File: config.mk
export PLATFORM = ihp-sg13g2
export DESIGN_NAME = player_core_flat
export DESIGN_NICKNAME = d
export VERILOG_FILES = /design/src/rtl/player_pkg.sv /design/src/rtl/player_if.sv /design/src/rtl/sec_to_bcd.sv /design/src/rtl/player_core.sv /design/src/flat_wrapper.sv
export SDC_FILE = /design/constraint.sdc
export NUM_CORES = 1
export LEC_CHECK = 0
export ABC_AREA = 1
export BUFFER_PORTS_ARGS = -buffer_cell sg13g2_buf_2
export CORE_MARGIN = 25
export CORE_UTILIZATION = 60
export DETAILED_ROUTE_END_ITERATION = 7
export GPL_ROUTABILITY_DRIVEN = 0
export PLACE_DENSITY = 0.82
export RECOVER_POWER = 100
export SLEW_MARGIN = 20
export SYNTH_ARGS = -nofsm -noshare
export SYNTH_HDL_FRONTEND = slang
export SYNTH_SLANG_ARGS = --single-unit
File: constraint.sdc
create_clock -name clk -period 6.8 [get_ports clk]
set_input_delay 0.34 -clock clk [delete_from_list [all_inputs] [get_ports clk]]
set_output_delay 0.34 -clock clk [all_outputs]
set_load 0.1 [all_outputs]
File: src/rtl/player_pkg.sv
`default_nettype none
// ============================================================
// Module   : player_pkg
// Brief    : shared types and constants for the playback core
// Revision : 1.0
// ============================================================
package player_pkg;

    typedef enum logic [1:0] {
        ST_PAUSED  = 2'd0,
        ST_PLAYING = 2'd1,
        ST_STOPPED = 2'd2
    } state_t;

    typedef enum logic [1:0] {
        MODE_NORMAL     = 2'd0,
        MODE_REPEAT_ALL = 2'd1,
        MODE_REPEAT_ONE = 2'd2,
        MODE_SHUFFLE    = 2'd3
    } mode_t;

    localparam logic [7:0] c_END_MARK  = 8'hFF;
    localparam logic [7:0] c_LFSR_SEED = 8'hA5;
    localparam logic [9:0] c_SEC_MAX   = 10'd599;

    // Fibonacci form of x^8+x^6+x^5+x^4+1, shifting toward the MSB
    function automatic logic [7:0] lfsr_step(input logic [7:0] v);
        return {v[6:0], v[7] ^ v[5] ^ v[4] ^ v[3]};
    endfunction

endpackage
`default_nettype wire

File: src/rtl/player_if.sv
`default_nettype none
// ============================================================
// Module   : player_if
// Brief    : button/sample inputs and ROM/display outputs of the core
// Revision : 1.0
// ============================================================
interface player_if #(
    parameter int SONG_W = 2,
    parameter int ADDR_W = 22
) ();

    logic                     sample_en;
    logic [7:0]               data_in;
    logic                     play_pause;
    logic                     next_song;
    logic                     prev_song;
    logic                     mode_btn;
    logic                     fwd_short;
    logic                     back_short;
    logic                     fwd_long;
    logic                     back_long;
    logic [SONG_W+ADDR_W-1:0] addr;
    logic [SONG_W-1:0]        song;
    logic                     playing;
    logic [1:0]               mode;
    logic [3:0]               minutes0;
    logic [3:0]               seconds1;
    logic [3:0]               seconds0;
    logic                     song_start;

    modport master (
        output sample_en, data_in, play_pause, next_song, prev_song, mode_btn,
               fwd_short, back_short, fwd_long, back_long,
        input  addr, song, playing, mode, minutes0, seconds1, seconds0, song_start
    );

    modport slave (
        input  sample_en, data_in, play_pause, next_song, prev_song, mode_btn,
               fwd_short, back_short, fwd_long, back_long,
        output addr, song, playing, mode, minutes0, seconds1, seconds0, song_start
    );

endinterface
`default_nettype wire

File: src/rtl/sec_to_bcd.sv
`default_nettype none
// ============================================================
// Module   : sec_to_bcd
// Brief    : binary seconds 0..599 to BCD m:ss digits (combinational)
// Revision : 1.0
// ============================================================
module sec_to_bcd (
    input  wire logic [9:0] i_sec,
    output logic      [3:0] o_minutes0,
    output logic      [3:0] o_seconds1,
    output logic      [3:0] o_seconds0
);

    logic [9:0] w_min;
    logic [9:0] w_rem;
    logic [9:0] w_tens;
    logic [3:0] w_ones;

    always_comb begin
        w_min  = i_sec / 10'd60;
        w_rem  = i_sec - w_min * 10'd60;
        w_tens = w_rem / 10'd10;
        w_ones = 4'(w_rem - w_tens * 10'd10);
    end

    assign o_minutes0 = w_min[3:0];
    assign o_seconds1 = w_tens[3:0];
    assign o_seconds0 = w_ones;

endmodule
`default_nettype wire

File: src/rtl/player_core.sv
`default_nettype none
// ============================================================
// Module   : player_core
// Brief    : playback controller - song, sample address, time, mode
// Revision : 1.0
// ============================================================
module player_core
    import player_pkg::*;
#(
    parameter int         SONG_W      = 2,
    parameter int         ADDR_W      = 22,
    parameter int         SAMPLE_RATE = 8000,
    parameter int         SEEK_SHORT  = 10,
    parameter int         SEEK_LONG   = 30,
    parameter logic [7:0] END_MARK    = c_END_MARK
) (
    input wire logic clk,
    input wire logic reset,
    player_if.slave  bus
);

    localparam int c_SUM_W  = ADDR_W + 32;
    localparam int c_FRAC_W = (SAMPLE_RATE > 1) ? $clog2(SAMPLE_RATE) : 1;

    localparam logic [c_SUM_W-1:0]  c_ADDR_MAX   = c_SUM_W'({ADDR_W{1'b1}});
    localparam logic [c_SUM_W-1:0]  c_STEP_SHORT = c_SUM_W'(SEEK_SHORT * SAMPLE_RATE);
    localparam logic [c_SUM_W-1:0]  c_STEP_LONG  = c_SUM_W'(SEEK_LONG * SAMPLE_RATE);
    localparam logic [10:0]         c_SEC_SHORT  = 11'(SEEK_SHORT);
    localparam logic [10:0]         c_SEC_LONG   = 11'(SEEK_LONG);
    localparam logic [c_FRAC_W-1:0] c_FRAC_LAST  = c_FRAC_W'(SAMPLE_RATE - 1);

    state_t              r_state;
    mode_t               r_mode;
    logic [SONG_W-1:0]   r_song;
    logic [ADDR_W-1:0]   r_addr;
    logic [c_FRAC_W-1:0] r_frac;
    logic [9:0]          r_sec;
    logic [7:0]          r_lfsr;
    logic                r_song_start;

    logic                w_seek_any;
    logic                w_seek_fwd;
    logic [c_SUM_W-1:0]  w_seek_step;
    logic [10:0]         w_seek_sec;
    logic [c_SUM_W-1:0]  w_fwd_sum;
    logic                w_fwd_over;
    logic [10:0]         w_sec_sum;
    logic [9:0]          w_sec_fwd;
    logic                w_back_clear;
    logic                w_natural_eos;
    logic                w_do_eos;
    logic [SONG_W-1:0]   w_song_inc;
    logic [SONG_W-1:0]   w_pick;
    logic [SONG_W-1:0]   w_adv_song;
    logic [SONG_W-1:0]   w_prev_target;
    logic                w_stop;
    logic [3:0]          w_minutes0;
    logic [3:0]          w_seconds1;
    logic [3:0]          w_seconds0;

    always_comb begin
        // forward beats back within a pair, long pair beats short pair
        w_seek_fwd  = 1'b0;
        w_seek_step = c_STEP_SHORT;
        w_seek_sec  = c_SEC_SHORT;
        if (bus.fwd_long) begin
            w_seek_fwd  = 1'b1;
            w_seek_step = c_STEP_LONG;
            w_seek_sec  = c_SEC_LONG;
        end else if (bus.back_long) begin
            w_seek_step = c_STEP_LONG;
            w_seek_sec  = c_SEC_LONG;
        end else if (bus.fwd_short) begin
            w_seek_fwd  = 1'b1;
        end

        w_seek_any = (r_state != ST_STOPPED) &&
                     (bus.fwd_long || bus.back_long || bus.fwd_short || bus.back_short);

        w_fwd_sum    = c_SUM_W'(r_addr) + w_seek_step;
        w_fwd_over   = w_fwd_sum > c_ADDR_MAX;
        w_sec_sum    = {1'b0, r_sec} + w_seek_sec;
        w_sec_fwd    = (w_sec_sum > {1'b0, c_SEC_MAX}) ? c_SEC_MAX : w_sec_sum[9:0];
        w_back_clear = ({1'b0, r_sec} < w_seek_sec) || (c_SUM_W'(r_addr) < w_seek_step);

        w_natural_eos = (r_state == ST_PLAYING) && bus.sample_en &&
                        ((bus.data_in == END_MARK) || (r_addr == {ADDR_W{1'b1}}));
        // a seek past the last address only counts if no song button outranks it
        w_do_eos = w_natural_eos ||
                   (w_seek_any && w_seek_fwd && w_fwd_over && !bus.next_song && !bus.prev_song);

        w_song_inc = r_song + 1'b1;
        w_pick     = r_lfsr[SONG_W-1:0];
        case (r_mode)
            MODE_REPEAT_ONE: w_adv_song = r_song;
            MODE_SHUFFLE:    w_adv_song = (w_pick == r_song) ? w_song_inc : w_pick;
            default:         w_adv_song = w_song_inc;
        endcase

        w_stop        = (r_mode == MODE_NORMAL) && (r_song == {SONG_W{1'b1}});
        w_prev_target = (r_sec >= 10'd3) ? r_song : r_song - 1'b1;
    end

    always_ff @(posedge clk) begin
        if (reset) begin
            r_state      <= ST_PAUSED;
            r_mode       <= MODE_NORMAL;
            r_song       <= '0;
            r_addr       <= '0;
            r_frac       <= '0;
            r_sec        <= '0;
            r_lfsr       <= c_LFSR_SEED;
            r_song_start <= 1'b0;
        end else begin
            r_lfsr       <= lfsr_step(r_lfsr);
            r_song_start <= 1'b0;

            if (bus.mode_btn) begin
                r_mode <= mode_t'(r_mode + 2'd1);
            end

            if (bus.play_pause) begin
                case (r_state)
                    ST_PLAYING: r_state <= ST_PAUSED;
                    default:    r_state <= ST_PLAYING;
                endcase
            end

            if (w_do_eos) begin
                r_addr       <= '0;
                r_frac       <= '0;
                r_sec        <= '0;
                r_song_start <= 1'b1;
                if (w_stop) begin
                    r_song  <= '0;
                    r_state <= ST_STOPPED;
                end else begin
                    r_song  <= w_adv_song;
                end
            end else if (bus.next_song || bus.prev_song) begin
                r_song       <= bus.next_song ? w_adv_song : w_prev_target;
                r_addr       <= '0;
                r_frac       <= '0;
                r_sec        <= '0;
                r_song_start <= 1'b1;
            end else if (w_seek_any) begin
                if (w_seek_fwd) begin
                    r_addr <= w_fwd_sum[ADDR_W-1:0];
                    r_sec  <= w_sec_fwd;
                end else if (w_back_clear) begin
                    r_addr <= '0;
                    r_frac <= '0;
                    r_sec  <= '0;
                end else begin
                    r_addr <= r_addr - w_seek_step[ADDR_W-1:0];
                    r_sec  <= r_sec - w_seek_sec[9:0];
                end
            end else if ((r_state == ST_PLAYING) && bus.sample_en) begin
                r_addr <= r_addr + 1'b1;
                if (r_frac == c_FRAC_LAST) begin
                    r_frac <= '0;
                    if (r_sec != c_SEC_MAX) begin
                        r_sec <= r_sec + 10'd1;
                    end
                end else begin
                    r_frac <= r_frac + 1'b1;
                end
            end

            // leaving STOPPED always restarts from the top of song 0
            if (bus.play_pause && (r_state == ST_STOPPED)) begin
                r_song       <= '0;
                r_addr       <= '0;
                r_frac       <= '0;
                r_sec        <= '0;
                r_song_start <= 1'b1;
            end
        end
    end

    sec_to_bcd u_sec_to_bcd (
        .i_sec      (r_sec),
        .o_minutes0 (w_minutes0),
        .o_seconds1 (w_seconds1),
        .o_seconds0 (w_seconds0)
    );

    assign bus.addr       = {r_song, r_addr};
    assign bus.song       = r_song;
    assign bus.playing    = (r_state == ST_PLAYING);
    assign bus.mode       = r_mode;
    assign bus.song_start = r_song_start;
    assign bus.minutes0   = w_minutes0;
    assign bus.seconds1   = w_seconds1;
    assign bus.seconds0   = w_seconds0;

endmodule
`default_nettype wire
File: src/flat_wrapper.sv
// flat-port wrapper written by rule: the top's interface ports become plain ports
module player_core_flat import player_pkg::*;
#(
    parameter int         SONG_W      = 2,
    parameter int         ADDR_W      = 22,
    parameter int         SAMPLE_RATE = 8000,
    parameter int         SEEK_SHORT  = 10,
    parameter int         SEEK_LONG   = 30,
    parameter logic [7:0] END_MARK    = c_END_MARK
)
  (clk, reset, bus_sample_en, bus_data_in, bus_play_pause, bus_next_song, bus_prev_song, bus_mode_btn, bus_fwd_short, bus_back_short, bus_fwd_long, bus_back_long, bus_addr, bus_song, bus_playing, bus_mode, bus_minutes0, bus_seconds1, bus_seconds0, bus_song_start);
  player_if #(.SONG_W(SONG_W), .ADDR_W(ADDR_W)) bus_i ();
  input wire logic clk;
  input wire logic reset;
  input wire logic [$bits(bus_i.sample_en)-1:0] bus_sample_en;
  input wire logic [$bits(bus_i.data_in)-1:0] bus_data_in;
  input wire logic [$bits(bus_i.play_pause)-1:0] bus_play_pause;
  input wire logic [$bits(bus_i.next_song)-1:0] bus_next_song;
  input wire logic [$bits(bus_i.prev_song)-1:0] bus_prev_song;
  input wire logic [$bits(bus_i.mode_btn)-1:0] bus_mode_btn;
  input wire logic [$bits(bus_i.fwd_short)-1:0] bus_fwd_short;
  input wire logic [$bits(bus_i.back_short)-1:0] bus_back_short;
  input wire logic [$bits(bus_i.fwd_long)-1:0] bus_fwd_long;
  input wire logic [$bits(bus_i.back_long)-1:0] bus_back_long;
  output wire logic [$bits(bus_i.addr)-1:0] bus_addr;
  output wire logic [$bits(bus_i.song)-1:0] bus_song;
  output wire logic [$bits(bus_i.playing)-1:0] bus_playing;
  output wire logic [$bits(bus_i.mode)-1:0] bus_mode;
  output wire logic [$bits(bus_i.minutes0)-1:0] bus_minutes0;
  output wire logic [$bits(bus_i.seconds1)-1:0] bus_seconds1;
  output wire logic [$bits(bus_i.seconds0)-1:0] bus_seconds0;
  output wire logic [$bits(bus_i.song_start)-1:0] bus_song_start;
  assign bus_i.sample_en = bus_sample_en;
  assign bus_i.data_in = bus_data_in;
  assign bus_i.play_pause = bus_play_pause;
  assign bus_i.next_song = bus_next_song;
  assign bus_i.prev_song = bus_prev_song;
  assign bus_i.mode_btn = bus_mode_btn;
  assign bus_i.fwd_short = bus_fwd_short;
  assign bus_i.back_short = bus_back_short;
  assign bus_i.fwd_long = bus_fwd_long;
  assign bus_i.back_long = bus_back_long;
  assign bus_addr = bus_i.addr;
  assign bus_song = bus_i.song;
  assign bus_playing = bus_i.playing;
  assign bus_mode = bus_i.mode;
  assign bus_minutes0 = bus_i.minutes0;
  assign bus_seconds1 = bus_i.seconds1;
  assign bus_seconds0 = bus_i.seconds0;
  assign bus_song_start = bus_i.song_start;
  player_core #(.SONG_W(SONG_W), .ADDR_W(ADDR_W), .SAMPLE_RATE(SAMPLE_RATE), .SEEK_SHORT(SEEK_SHORT), .SEEK_LONG(SEEK_LONG), .END_MARK(END_MARK)) u_core (.clk(clk), .reset(reset), .bus(bus_i));
endmodule
# Yosys cells after proc, flatten, opt, wreduce, memory -nomap -nowiden
# Cells that the tools add are included.
[word_totals]
out_inout_bits = 42
regBits = 60
in_bits = 19
elab_cells = 111
[op_classes]
add_sub_neg = 12
mul = 2
eq_ne = 14
n_reduce_logical = 28
n_lt_le_gt_ge = 5
bitwise = 3
mux = 37
div = 2
[ops]
columns = ["op", "count"]
rows = [
  ["22-bit two-way mux", 4],
  ["10-bit two-way mux", 7],
  ["13-bit two-way mux", 5],
  ["22-bit by 54-bit adder with 54-bit output", 1],
  ["54-bit by 22-bit > comparator with 1-bit output, second input constant", 1],
  ["22-bit by 54-bit less-than comparator with 1-bit output", 1],
  ["54-bit two-way mux", 1],
  ["22-bit by 1-bit adder with 22-bit output, second input constant", 1],
  ["22-bit equality test, second input constant", 1],
  ["22-bit subtractor", 1],
  ["10-bit subtractor", 2],
  ["18-bit two-way mux", 1],
  ["2-bit two-way mux", 9],
  ["13-bit by 1-bit adder with 13-bit output, second input constant", 1],
  ["13-bit equality test, second input constant", 1],
  ["10-bit by 11-bit adder with 11-bit output", 1],
  ["11-bit by 10-bit > comparator with 1-bit output, second input constant", 1],
  ["10-bit by 11-bit less-than comparator with 1-bit output", 1],
  ["11-bit two-way mux", 1],
  ["10-bit by 1-bit adder with 10-bit output, second input constant", 1],
  ["10-bit by 4-bit divider with 10-bit output, second input constant", 1],
  ["10-bit by 6-bit divider with 10-bit output, second input constant", 1],
  ["10-bit by 2-bit greater-or-equal comparator with 1-bit output, second input constant", 1],
  ["10-bit by 3-bit multiplier with 3-bit output, second input constant", 1],
  ["other kinds (24)", 57],
]

# Logic depth before layout (Yosys ltp)
# Gate-level depths: netlist of the first run.
[logic_depth]
word_depth = 11
depth_mapped = 36
mapped_depth_nobuf = 35

# Modules after synthesis
# Synthesis of the first run repeated with hierarchy kept, for this count alone.
[hier_totals]
cells_unflattened = 827
area_unflattened_um2 = 9852.0
[modules_own_cells]
columns = ["module", "cells_per_inst", "instances", "area_each_um2", "seq_area_each_um2"]
rows = [
  ["player_core", 708, 1, 8830.5, 2939.3],
  ["sec_to_bcd", 119, 1, 1021.5, 0.0],
]

# Worst setup path before layout of the first run
# OpenSTA, ideal clock, no wires.
[synth_timing]
kind = "register to output"
startpoint = "reg u_core.r_sec[8]"
endpoint = "out bus_seconds0[3]"
arrival_time_ns = 4.260
stages_incl_launch_ff = 31
required_ns = 6.460
path_slack_ns = 2.200
path_buffers = 1
cell_sequence = "dfrbpq_1 -> buf_16 -> nand3_1 -> nand2_2 -> nand2_2 -> nand2_2 -> nand2_1 -> o21ai_1 -> nand3_1 -> nand2_2 -> nand3_1 -> nand2_2 -> nand2_2 -> nand2_2 -> nand2_2 -> nand2_2 -> nand3_1 -> a21oi_2 -> inv_1 -> nand2_1 -> nand3_1 -> nand3_1 -> nand3_1 -> nand2_2 -> nand2_2 -> nand2_2 -> nand3_1 -> nand2_2 -> nand2_2 -> xnor2_1 -> a21oi_1"
[synth_between]
elab_chain_len = 6
[synth_lines]
columns = ["element", "line", "text"]
rows = [
  ["start: declaration", "player_core.sv:37", "logic [9:0] r_sec;"],
  ["start signal: assignment", "player_core.sv:149", "r_sec <= w_sec_fwd;"],
  ["start signal: assignment", "player_core.sv:156", "r_sec <= r_sec - w_seek_sec[9:0];"],
  ["start signal: assignment", "player_core.sv:163", "r_sec <= r_sec + 10'd1;"],
  ["10-bit by 6-bit divider with 10-bit output", "sec_to_bcd.sv:20", "w_min = i_sec / 10'd60;"],
  ["named net bus_minutes0[3]", "flat_wrapper.sv:29", "output wire logic [$bits(bus_i.minutes0)-1:0] bus_minutes0;"],
  ["10-bit by 4-bit multiplier with 8-bit output", "sec_to_bcd.sv:21", "w_rem = i_sec - w_min * 10'd60;"],
  ["10-bit subtractor", "sec_to_bcd.sv:21", ""],
  ["10-bit by 4-bit divider with 10-bit output", "sec_to_bcd.sv:22", "w_tens = w_rem / 10'd10;"],
  ["named net bus_seconds1[1]", "flat_wrapper.sv:30", "output wire logic [$bits(bus_i.seconds1)-1:0] bus_seconds1;"],
  ["10-bit by 3-bit multiplier with 3-bit output", "sec_to_bcd.sv:23", "w_ones = 4'(w_rem - w_tens * 10'd10);"],
  ["4-bit subtractor", "sec_to_bcd.sv:23", ""],
  ["end: declaration", "flat_wrapper.sv:31", "output wire logic [$bits(bus_i.seconds0)-1:0] bus_seconds0;"],
]
# The timed path passes the listed nets, and every way through them passes these cells.

# Final worst setup path of the first run
[layout_timing]
startpoint = "reg u_core.r_sec[6]"
endpoint = "out bus_seconds0[3]"
[layout_between]
elab_chain_len = 6
[layout_lines]
columns = ["element", "line"]
rows = [
  ["10-bit by 6-bit divider with 10-bit output", "sec_to_bcd.sv:20"],
  ["10-bit by 4-bit multiplier with 8-bit output", "sec_to_bcd.sv:21"],
  ["10-bit subtractor *", "sec_to_bcd.sv:21"],
  ["10-bit by 4-bit divider with 10-bit output", "sec_to_bcd.sv:22"],
  ["10-bit by 3-bit multiplier with 3-bit output", "sec_to_bcd.sv:23"],
  ["4-bit subtractor *", "sec_to_bcd.sv:23"],
]
# Every way passes the cells marked *; elsewhere a longest branch is shown, timed or not.

==> key figures, run 1 <==
Outcome
  – Outcome: complete, but fails checks
  – Failing checks: fanout limit

Critical path
  – Max FO, Critical Path: 7
  – Critical Path Start Type: flop
  – WS Path Type: flop to output port
  – Register-to-register setup slack: 2.87 ns
  – Cell mode on critical path: nand2_2
  – Critical Path End Type: output port
  – Crit-path max cell delay: 0.36 ns
  – Req. time, crit path: 6.46 ns
  – Worst EP arrival: 3.70 ns
  – CP max stage cell: buf_1

Global routing
  – First-pass GRT wire length: 31,200 um
  – Vias in the first global route: 4,946
  – Largest net degree at the start of global routing: 17
  – Initial antenna violation count: 0
  – Gr ovfl total: 0
  – Tot GR Track Use: 8.68%

Logic synthesis
  – Cell with the most instances after synthesis: inv_1
  – Mean post-synth cell area: 12.2 sq um
  – Yosys warns: 1
  – Synth area leader: dfrbpq_1
  – Number of synthesized register bits: 60
  – Sequential share of the synthesized area: 31.9%
  – Cell variety after synth: 36
  – Post-synth top cells: 93 x inv_1, 89 x nand2_1, 82 x nor2_1, 76 x a21oi_1, 67 x o21ai_1
  – Yosys top cell area share: 31.9%
  – Ys flop type: dfrbpq_1
  – Mapped Cells: 752
  – Ranking of synthesized cells by area: dfrbpq_1 32%, a21oi_1 7.5%, nand2_1 7.0%, xnor2_1 6.6%, o21ai_1 6.6%
  – Synthesized area: 9210 sq um

Clocking
  – TritonCTS Buffers: 17
  – Clock slew at reported path FFs: 0.03 ns
  – Worst-case clock buffer depth: 2
  – CTS resizes: 0
  – Htree depth: 4
  – Hold_buf cts: 0
  – Worst-Skew Late Latency: 0.33 ns
  – CTS tree: done
  – Root Buffer: buf_4
  – Setup repair bufs after CTS: 0
  – Clk sinks: 60

Placement
  – Port bufs: 59
  – Post-DP HPWL: 15,800 um

Timing
  – Final setup vio count: 0
  – RSZ-0062 raised after global routing: no
  – Fin crit share: 59.4%
  – Hold Vio Cnt, Final: 0
  – Final Max Slew Viols: 0
  – Setup_tns: 0 ns
  – Pin slew with the least headroom to its limit: 0.567 ns
  – Pins over their fanout limit: 1
  – Clock skew after layout: 0.00734 ns
  – Max Freq: 248 MHz
  – Relative slew slack: 77.4%
  – Fin crit period: 4.04 ns

Floorplanning
  – Die width: 174 um
  – Site Rows: 32
  – Die Area: 30,200 sq um
  – Starting Density: 61.7%
  – DIE HEIGHT: 174 um
  – Core region area: 14,900 sq um
  – Tap cell count: 0
  – Top Ports: 61

Final layout
  – Fill cells: 825
  – Post-layout util: 69.0%
  – Area Growth Syn to Fin: 11.8%
  – Footprint of the multi-input gates: 5190 sq um
  – Inserted Diodes: 0
  – Total Nets Final: 909
  – Ratio of cells with drive above 1 in the final layout: 9.19%
  – Register area: 2940 sq um

Power
  – VDD IR-drop max: 3770 uV
  – Pwr/cell area: 90.1 nW/um^2
  – Pleak: 322 nW
  – Total power: 928 uW

Drt
  – DRC viols: 0
  – Vias: 5,350
  – Iteration-0 DRC Markers: 450
  – Drt pass-1 iters: 5
  – Vias/cell: 6.00
  – WL/cell: 22.0 um
  – ANT nets after route: 0
  – Total wire length: 19,600 um

Flow run
  – Max-cap violation count: 0

Worst hold path
  – Min-Delay Path Class: input pin to flop
==> power by group <==
group          total, mW  switching (mW)  internal, mW
registers          0.495         0.00673         0.488
clock network      0.289           0.110         0.179
logic              0.145           0.108        0.0363
total              0.928           0.225         0.703
==> sequential cells by signal, summed over array words and instances (netlist names) <==
| signal | flops |
|---|---|
| u_core.r_addr | 22 |
| u_core.r_frac | 13 |
| u_core.r_sec | 10 |
| u_core.r_lfsr | 8 |
| u_core.bus.mode | 2 |
| u_core.bus.song | 2 |
| u_core.r_state | 2 |
| u_core.bus.song_start | 1 |
==> layer usage <==
| metal | up-vias | track usage, % | routed length, um |
|---|---|---|---|
| Metal1 | 2725 | - | - |
| Metal2 | 2348 | 23.9 | 10700 |
| Metal3 | 272 | 11.9 | 7530 |
| Metal4 | 5 | 0.333 | 1400 |
| Metal5 | - | 0 | 11 |
==> cells by family (layout without fill, tap and decap cells) <==
kind of cell,count (synthesis),count (layout),share of synthesized area [%]
other cells,2,61,0.158
buf+inv,135,216,11.2
compound gates,170,170,17.8
flops,60,60,31.9
xor+xnor,45,45,7.09
simple gates,340,340,31.9
==> worst max-delay path: cells and delay by family, from the launching register on <==
kind / cells / cell delay [ns]
flops: 1 / 0.33
compound gates: 3 / 0.34
simple gates: 23 / 2.11
buf+inv: 1 / 0.36
xor+xnor: 2 / 0.24
==> stage by stage <==
step                hold WS [ns]  setup slack, ns  instances  instance area [sq um]
global route               0.171             2.28        892                  10300
finish                     0.189             2.76        892                  10300
detailed placement         0.260             3.25        871                  10000
global placement           0.258             3.43        871                  10000
floorplan                  0.246             2.20        811                   9640
CTS                        0.179             2.87        892                  10400
==> final timing paths <==
check,end,start,cells past startpoint
worst max register to register,u_core.r_sec[1]$_SDFFE_PP0P_,u_core.r_addr[0]$_SDFFE_PP0P_,36
worst min-delay path,u_core.bus.mode[0]$_SDFFE_PP0P_,bus_mode_btn,3
worst min register to register,u_core.r_lfsr[3]$_SDFF_PP0_,u_core.r_lfsr[2]$_SDFF_PP1_,1
worst max-delay path,bus_seconds0[3],u_core.r_sec[6]$_SDFFE_PP0P_,29
==> cell usage in the layout (no fill, tap or decap), types with 2 or more instances in the layout <==
cell type,instances
inv_2,5
nand3_1,51
buf_2,17
dfrbpq_1,60
inv_1,98
xnor2_1,42
and2_1,3
buf_1,75
nor2b_1,12
nand2_1,91
and3_1,7
xor2_1,3
nand2b_1,12
nor4_1,4
buf_8,16
a221oi_1,7
tiehi,60
nor2_1,86
nand2_2,27
nor3_1,24
a22oi_1,9
a21o_1,9
o21ai_1,67
nor2_2,8
a21oi_2,2
nand3b_1,3
a21oi_1,76
nand4_1,9
inv_8,3
==> final cells by class <==
class / count / share of cell area [%]
multi-input cells: 555 / 50.4
flip-flops and latches: 60 / 28.5
repair buffers: 92 / 6.78
inverters: 103 / 5.95
tie cells: 61 / 4.30
clock buffers: 17 / 3.80
clock inverters: 4 / 0.211
Power figures use the tool's default switching activity.
==> run 2, diff against run 1 <==
CORE_UTILIZATION = 55   (was 60)
PLACE_DENSITY = 0.79   (was 0.82)
clock period = 3.4 ns   (was 6.8 ns; I/O delays follow)
==> key figures, run 2 (synthesis results as in run 1) <==
Global routing
  – First-pass GRT wire length: 30,700 um (-1.7%)
  – Gr ovfl total: 0 (unchanged)
  – Vias in the first global route: 5,037 (+1.8%)
  – Largest net degree at the start of global routing: 17 (unchanged)
  – Initial antenna violation count: 0 (unchanged)
  – Tot GR Track Use: 8.17% (-0.52 points)

Final layout
  – Register area: 2950 sq um (+0.25%)
  – Commonest non-fill, non-tap cell in the layout: buf_1
  – Top Registers: u_core.r_addr x22, u_core.r_frac x13, u_core.r_sec x10
  – Area Growth Syn to Fin: 19.6%
  – Total Nets Final: 973 (+7.0%)
  – Inserted Diodes: 0 (unchanged)
  – Ratio of cells with drive above 1 in the final layout: 11.9% (+2.7 points)
  – Biggest register: u_core.r_addr
  – Footprint of the multi-input gates: 5260 sq um (+1.2%)
  – Max reg flops: 22 (unchanged)
  – Most frequent cells in the layout: 136 x buf_1, 98 x inv_1, 83 x nand2_1, 82 x nor2_1, 73 x a21oi_1
  – Fill cells: 873 (+5.8%)
  – Cell Count, Final, Fillers Out: 967 (+8.4%)

Floorplanning
  – Die width: 179 um (+3.2%)
  – DIE HEIGHT: 179 um (+3.2%)
  – Die Area: 32,200 sq um (+6.4%)
  – Core region area: 16,000 sq um (+7.5%)
  – Site Rows: 33 (+3.1%)
  – Top Ports: 61 (unchanged)
  – Tap cell count: 0 (unchanged)
  – Starting Density: 57.4% (-4.3 points)

Timing
  – Pins over their fanout limit: 1 (unchanged)
  – Setup ws final: -0.0620 ns (-2.82 ns)
  – Setup_tns: -0.142 ns (-0.142 ns)
  – Hold Vio Cnt, Final: 0 (unchanged)
  – Fin crit period: 3.46 ns
  – Fin crit share: 102%
  – Clock skew after layout: 0.00794 ns (+0.000597 ns)
  – Hold slack: 0.0266 ns (-0.163 ns)
  – Final Max Slew Viols: 0 (unchanged)
  – Final setup vio count: 4 (+4)
  – Pin slew with the least headroom to its limit: 0.448 ns (-0.119 ns)
  – Max Freq: 289 MHz
  – Relative slew slack: 82.1% (+4.7 points)
  – RSZ-0062 raised after global routing: yes

Critical path
  – Cell mode on critical path: nand2_2
  – Critical Path End Type: output port
  – Critical Path Start Type: flop
  – Worst Reg2Reg Path Length in Cells: 33 (-8.3%)
  – Crit-path max cell delay: 0.21 ns (-0.15 ns)
  – Max FO, Critical Path: 5 (-2)
  – Req. time, crit path: 3.23 ns (-3.23 ns)
  – Worst EP arrival: 3.29 ns (-0.41 ns)
  – CP max stage cell: dfrbpq_2
  – WS Path Type: flop to output port

Clocking
  – Worst-Skew Late Latency: 0.33 ns (about the same)
  – Worst-case clock buffer depth: 2 (unchanged)
  – Clk sinks: 60 (unchanged)
  – Root Buffer: buf_4
  – TritonCTS Buffers: 17 (unchanged)
  – Clock slew at reported path FFs: 0.03 ns (about the same)
  – Htree depth: 4 (unchanged)
  – CTS tree: done

Power
  – Pwr/cell area: 175 nW/um^2 (+94%)
  – VDD IR-drop max: 4800 uV (+27%)
  – Pleak: 360 nW (+12%)

Drt
  – WL/cell: 21.1 um (-4.1%)
  – Drt pass-1 iters: 5 (unchanged)
  – Total wire length: 20,400 um (+4.0%)
  – Vias/cell: 5.77 (-3.7%)
  – DRC viols: 0 (unchanged)
  – ANT nets after route: 0 (unchanged)
  – Iteration-0 DRC Markers: 403 (-10%)
  – Vias: 5,583 (+4.4%)

Worst hold path
  – Min-Delay Path Class: input pin to flop
  – Worst hold path depth: 2 (-1)

Placement
  – Port bufs: 59 (unchanged)
  – Cells after DPL: 873 (+0.23%)
  – Post-Place Worst Slack: 0.206 ns (-3.05 ns)
  – Post-DP HPWL: 15,100 um (-4.5%)

Outcome
  – Outcome: complete, but fails checks
  – Failing checks: fanout limit, setup timing

Flow run
  – Max-cap violation count: 0 (unchanged)
run 2: critical path, delay by kind of cell (launching register included):
family	cells	cell delay, ns
xor gates and xnor gates	2	0.30
and+or+nand+nor	24	1.72
DFF	1	0.21
buffers and inverters	4	0.46
AOI/OAI and AO/OA	2	0.29
run 2: power breakdown:
group          internal [mW]  switching (mW)  total (mW)
clock                  0.394           0.223       0.617
sequential             0.976          0.0125       0.989
combinational         0.0980           0.226       0.324
total                   1.47           0.461        1.93
run 2: final timing paths:
kind,startpoint,to,slack [ns]
worst min-delay path,bus_play_pause,u_core.r_state[0]$_SDFF_PP0_,0.03
worst max register to register,u_core.r_addr[0]$_SDFFE_PP0P_,u_core.r_frac[10]$_SDFFE_PP0P_,0.21
worst max-delay path,u_core.r_sec[7]$_SDFFE_PP0P_,bus_seconds0[2],-0.06
worst min register to register,u_core.r_lfsr[2]$_SDFF_PP1_,u_core.r_lfsr[3]$_SDFF_PP0_,0.27
run 2: layout make-up:
| cell class | instances | share of cell area (%) |
|---|---|---|
| tie cells | 61 | 4.02 |
| clock inverters | 4 | 0.198 |
| clock buffers | 28 | 4.28 |
| repair buffers | 156 | 11.5 |
| flip-flops and latches | 60 | 26.7 |
| inverters | 103 | 5.56 |
| multi-input cells | 555 | 47.7 |
run 2: stage by stage:
stage          cell area (sq um)  power [mW]  utilization, %
2_1_floorplan               9650        1.23               -
6_report                   11000        1.93            68.7
4_1_cts                    10600        1.92            66.3
3_5_place_dp               10000        1.29            62.5
3_3_place_gp               10000        1.29            62.5
5_1_grt                    11000        1.99            68.7
run 2: layer usage:
metal	up-vias	GRT usage [%]	wire [um]
Metal1	2876	-	-
Metal2	2510	21.6	11000
Metal3	195	12.2	8340
Metal4	2	0.0284	1100
Metal5	-	0	8
run 2: repair_timing:
item,4_1_cts,5_1_grt
setup buffers,10,51
gates resized for setup,9,17
endpoints found under the hold margin,0,1
hold buffers,0,1
pin swaps,4,25
setup endpoints to repair,3,41
cloned,0,0
==> run 3, diff against run 2 <==
CELL_PAD_IN_SITES_DETAIL_PLACEMENT = 2   (was not set)
CELL_PAD_IN_SITES_GLOBAL_PLACEMENT = 2   (was not set)
CORE_UTILIZATION = 33   (was 55)
PLACE_DENSITY = not set   (was 0.79)
PLACE_DENSITY_LB_ADDON = 0.1   (was not set)
==> key figures, run 3 (synthesis results as in run 1) <==
Drt
  – WL/cell: 26.5 um (+26%)
  – Drt pass-1 iters: 4 (-1)
  – ANT nets after route: 0 (unchanged)
  – DRC viols: 0 (unchanged)
  – Total wire length: 25,600 um (+25%)
  – Wire length on Metal2: 14,300 um (+30%)
  – Wire length on Metal4: 401 um (-64%)
  – Vias: 5,431 (-2.7%)
  – Iteration-0 DRC Markers: 266 (-34%)
  – WL Metal3: 10,900 um (+30%)
  – Vias/cell: 5.63 (-2.4%)

Final layout
  – Area Growth Syn to Fin: 24.2%
  – Inserted Diodes: 0 (unchanged)
  – Commonest non-fill, non-tap cell in the layout: buf_1
  – Fill cells: 1,949 (+120%)
  – Finished Cell Area: 11,400 sq um (+3.8%)
  – Max reg flops: 22 (unchanged)
  – Post-layout util: 42.3% (-26 points)
  – Top Registers: u_core.r_addr x22, u_core.r_frac x13, u_core.r_sec x10
  – Total Nets Final: 971 (-0.21%)
  – Biggest register: u_core.r_addr
  – Cell Count, Final, Fillers Out: 964 (-0.31%)
  – Ratio of cells with drive above 1 in the final layout: 14.3% (+2.4 points)
  – Most frequent cells in the layout: 122 x buf_1, 95 x inv_1, 81 x nand2_1, 80 x nor2_1, 72 x a21oi_1

Timing
  – Final Max Slew Viols: 0 (unchanged)
  – Relative slew slack: 82.4% (+0.31 points)
  – Setup ws final: -0.0396 ns (+0.0224 ns)
  – Hold slack: 0.0696 ns (+0.0429 ns)
  – RSZ-0062 raised after global routing: yes
  – Final setup vio count: 4 (unchanged)
  – Max Freq: 291 MHz (+0.65%)
  – Clock skew after layout: 0.00684 ns (-0.00110 ns)
  – Hold Vio Cnt, Final: 0 (unchanged)
  – Pins over their fanout limit: 1 (unchanged)
  – Fin crit period: 3.44 ns (-0.0224 ns)
  – Fin crit share: 101% (-0.66 points)
  – Pin slew with the least headroom to its limit: 0.440 ns (-0.00769 ns)

Critical path
  – CP max stage cell: dfrbpq_2
  – Critical Path End Type: output port
  – Req. time, crit path: 3.23 ns (about the same)
  – Buf+Inv Stages, Crit Path: 6 (+2)
  – Worst r2r dst: u_core.r_addr[12]$_SDFFE_PP0P_
  – Crit-path max cell delay: 0.25 ns (+0.04 ns)
  – WS Path Type: flop to output port
  – Cell mode on critical path: nand2_2
  – Max FO, Critical Path: 7 (+2)
  – Critical Path Start Type: flop
  – Register-to-register setup slack: 0.36 ns (+0.15 ns)
  – Worst Reg2Reg Path Length in Cells: 34 (+3.0%)
  – Worst EP arrival: 3.27 ns (-0.02 ns)
  – CP delay by family, top: simple AND/OR/NAND/NOR gates
  – Launching point of the worst reg2reg path: u_core.r_addr[1]$_SDFFE_PP0P_

Power
  – Total power: 2.37 mW (+23%)
  – Pleak: 1000 nW (+180%)
  – Pwr/cell area: 208 nW/um^2 (+19%)
  – VDD IR-drop max: 5370 uV (+12%)

Floorplanning
  – Starting Density: 34.0% (-23 points)
  – Die width: 217 um (+21%)
  – DIE HEIGHT: 217 um (+21%)
  – Top Ports: 61 (unchanged)
  – Core region area: 27,100 sq um (+69%)
  – Tap cell count: 0 (unchanged)
  – Die Area: 47,100 sq um (+46%)
  – Site Rows: 43 (+30%)

Worst hold path
  – Min-Delay Path Class: input pin to flop
  – Worst hold path depth: 2 (unchanged)
  – Hold path start: bus_play_pause
  – Hold Path End: u_core.r_state[0]$_SDFF_PP0_

Clocking
  – TritonCTS Buffers: 17 (unchanged)
  – Clk sinks: 60 (unchanged)
  – Hold_buf cts: 0 (unchanged)
  – Clock slew at reported path FFs: 0.03 ns (about the same)
  – Htree depth: 4 (unchanged)
  – Worst-Skew Late Latency: 0.30 ns (-0.03 ns)
  – CTS tree: done
  – Worst-case clock buffer depth: 2 (unchanged)
  – Root Buffer: buf_8

Flow run
  – Max-cap violation count: 0 (unchanged)

Global routing
  – Tot GR Track Use: 7.09% (-1.1 points)
  – First-pass GRT wire length: 39,200 um (+28%)
  – Initial antenna violation count: 0 (unchanged)
  – Largest net degree at the start of global routing: 17 (unchanged)
  – Vias in the first global route: 5,790 (+15%)
  – Gr ovfl total: 0 (unchanged)

Placement
  – Placed Area: 10,100 sq um (+0.71%)
  – Post-DP HPWL: 19,800 um (+31%)
  – Cells after DPL: 875 (+0.23%)
  – Port bufs: 59 (unchanged)

Outcome
  – Failing checks: fanout limit, setup timing
  – Outcome: complete, but fails checks
==> run 3: cell count changes in the layout (fill, tap and decap cells not counted), sizes merged <==
cell         previous run  this run
buf                   183       181
dlygate4sd3             1         0
==> run 3: worst max path at each step <==
stage                                           to  cells past startpoint  slack, ns                     startpoint
finish                             bus_seconds0[1]                     31      -0.04   u_core.r_sec[6]$_SDFFE_PP0P_
global route                       bus_seconds0[3]                     33      -0.41   u_core.r_sec[7]$_SDFFE_PP0P_
CTS                                bus_seconds0[3]                     35      -0.01   u_core.r_sec[7]$_SDFFE_PP0P_
detailed placement  u_core.r_addr[12]$_SDFFE_PP0P_                     34       0.04  u_core.r_addr[0]$_SDFFE_PP0P_
global placement     u_core.r_frac[1]$_SDFFE_PP0P_                     33       0.17  u_core.r_addr[0]$_SDFFE_PP0P_
floorplan                          bus_seconds0[2]                     30      -0.95   u_core.r_sec[8]$_SDFFE_PP0P_
==> run 3: routing by layer <==
layer / up-vias / GRT usage [%] / share of wire, %
Metal5: - / 0 / 0.016
Metal3: 47 / 11.0 / 43
Metal1: 2864 / - / -
Metal2: 2518 / 18.1 / 56
Metal4: 2 / 0.0367 / 1.6
==> run 3: per-stage QoR <==
step / setup TNS, ns / worst slack, ns
floorplan: -2.83 / -0.951
global placement: 0 / 0.173
detailed placement: 0 / 0.0402
CTS: -0.0119 / -0.0119
global route: -1.91 / -0.413
finish: -0.0995 / -0.0396
==> run 3: power by group <==
group	total, mW	switching [mW]	internal (mW)
combinational	0.346	0.236	0.109
clock	1.04	0.297	0.740
sequential	0.991	0.0137	0.977
==> run 3: layout make-up <==
class	count	area, sq um	area share (%)
clock buffer	27	822	7.18
clock inverter	4	21.8	0.190
inverter	103	619	5.41
multi-input combinational	555	5290	46.2
sequential	60	2950	25.8
tie	61	443	3.87
timing repair buffer	154	1300	11.4
==> run 3: repair_timing <==
item	in CTS	in global routing
setup endpoints to repair	6	54
pin swaps	6	25
resized for setup	5	29
setup buffers	23	35
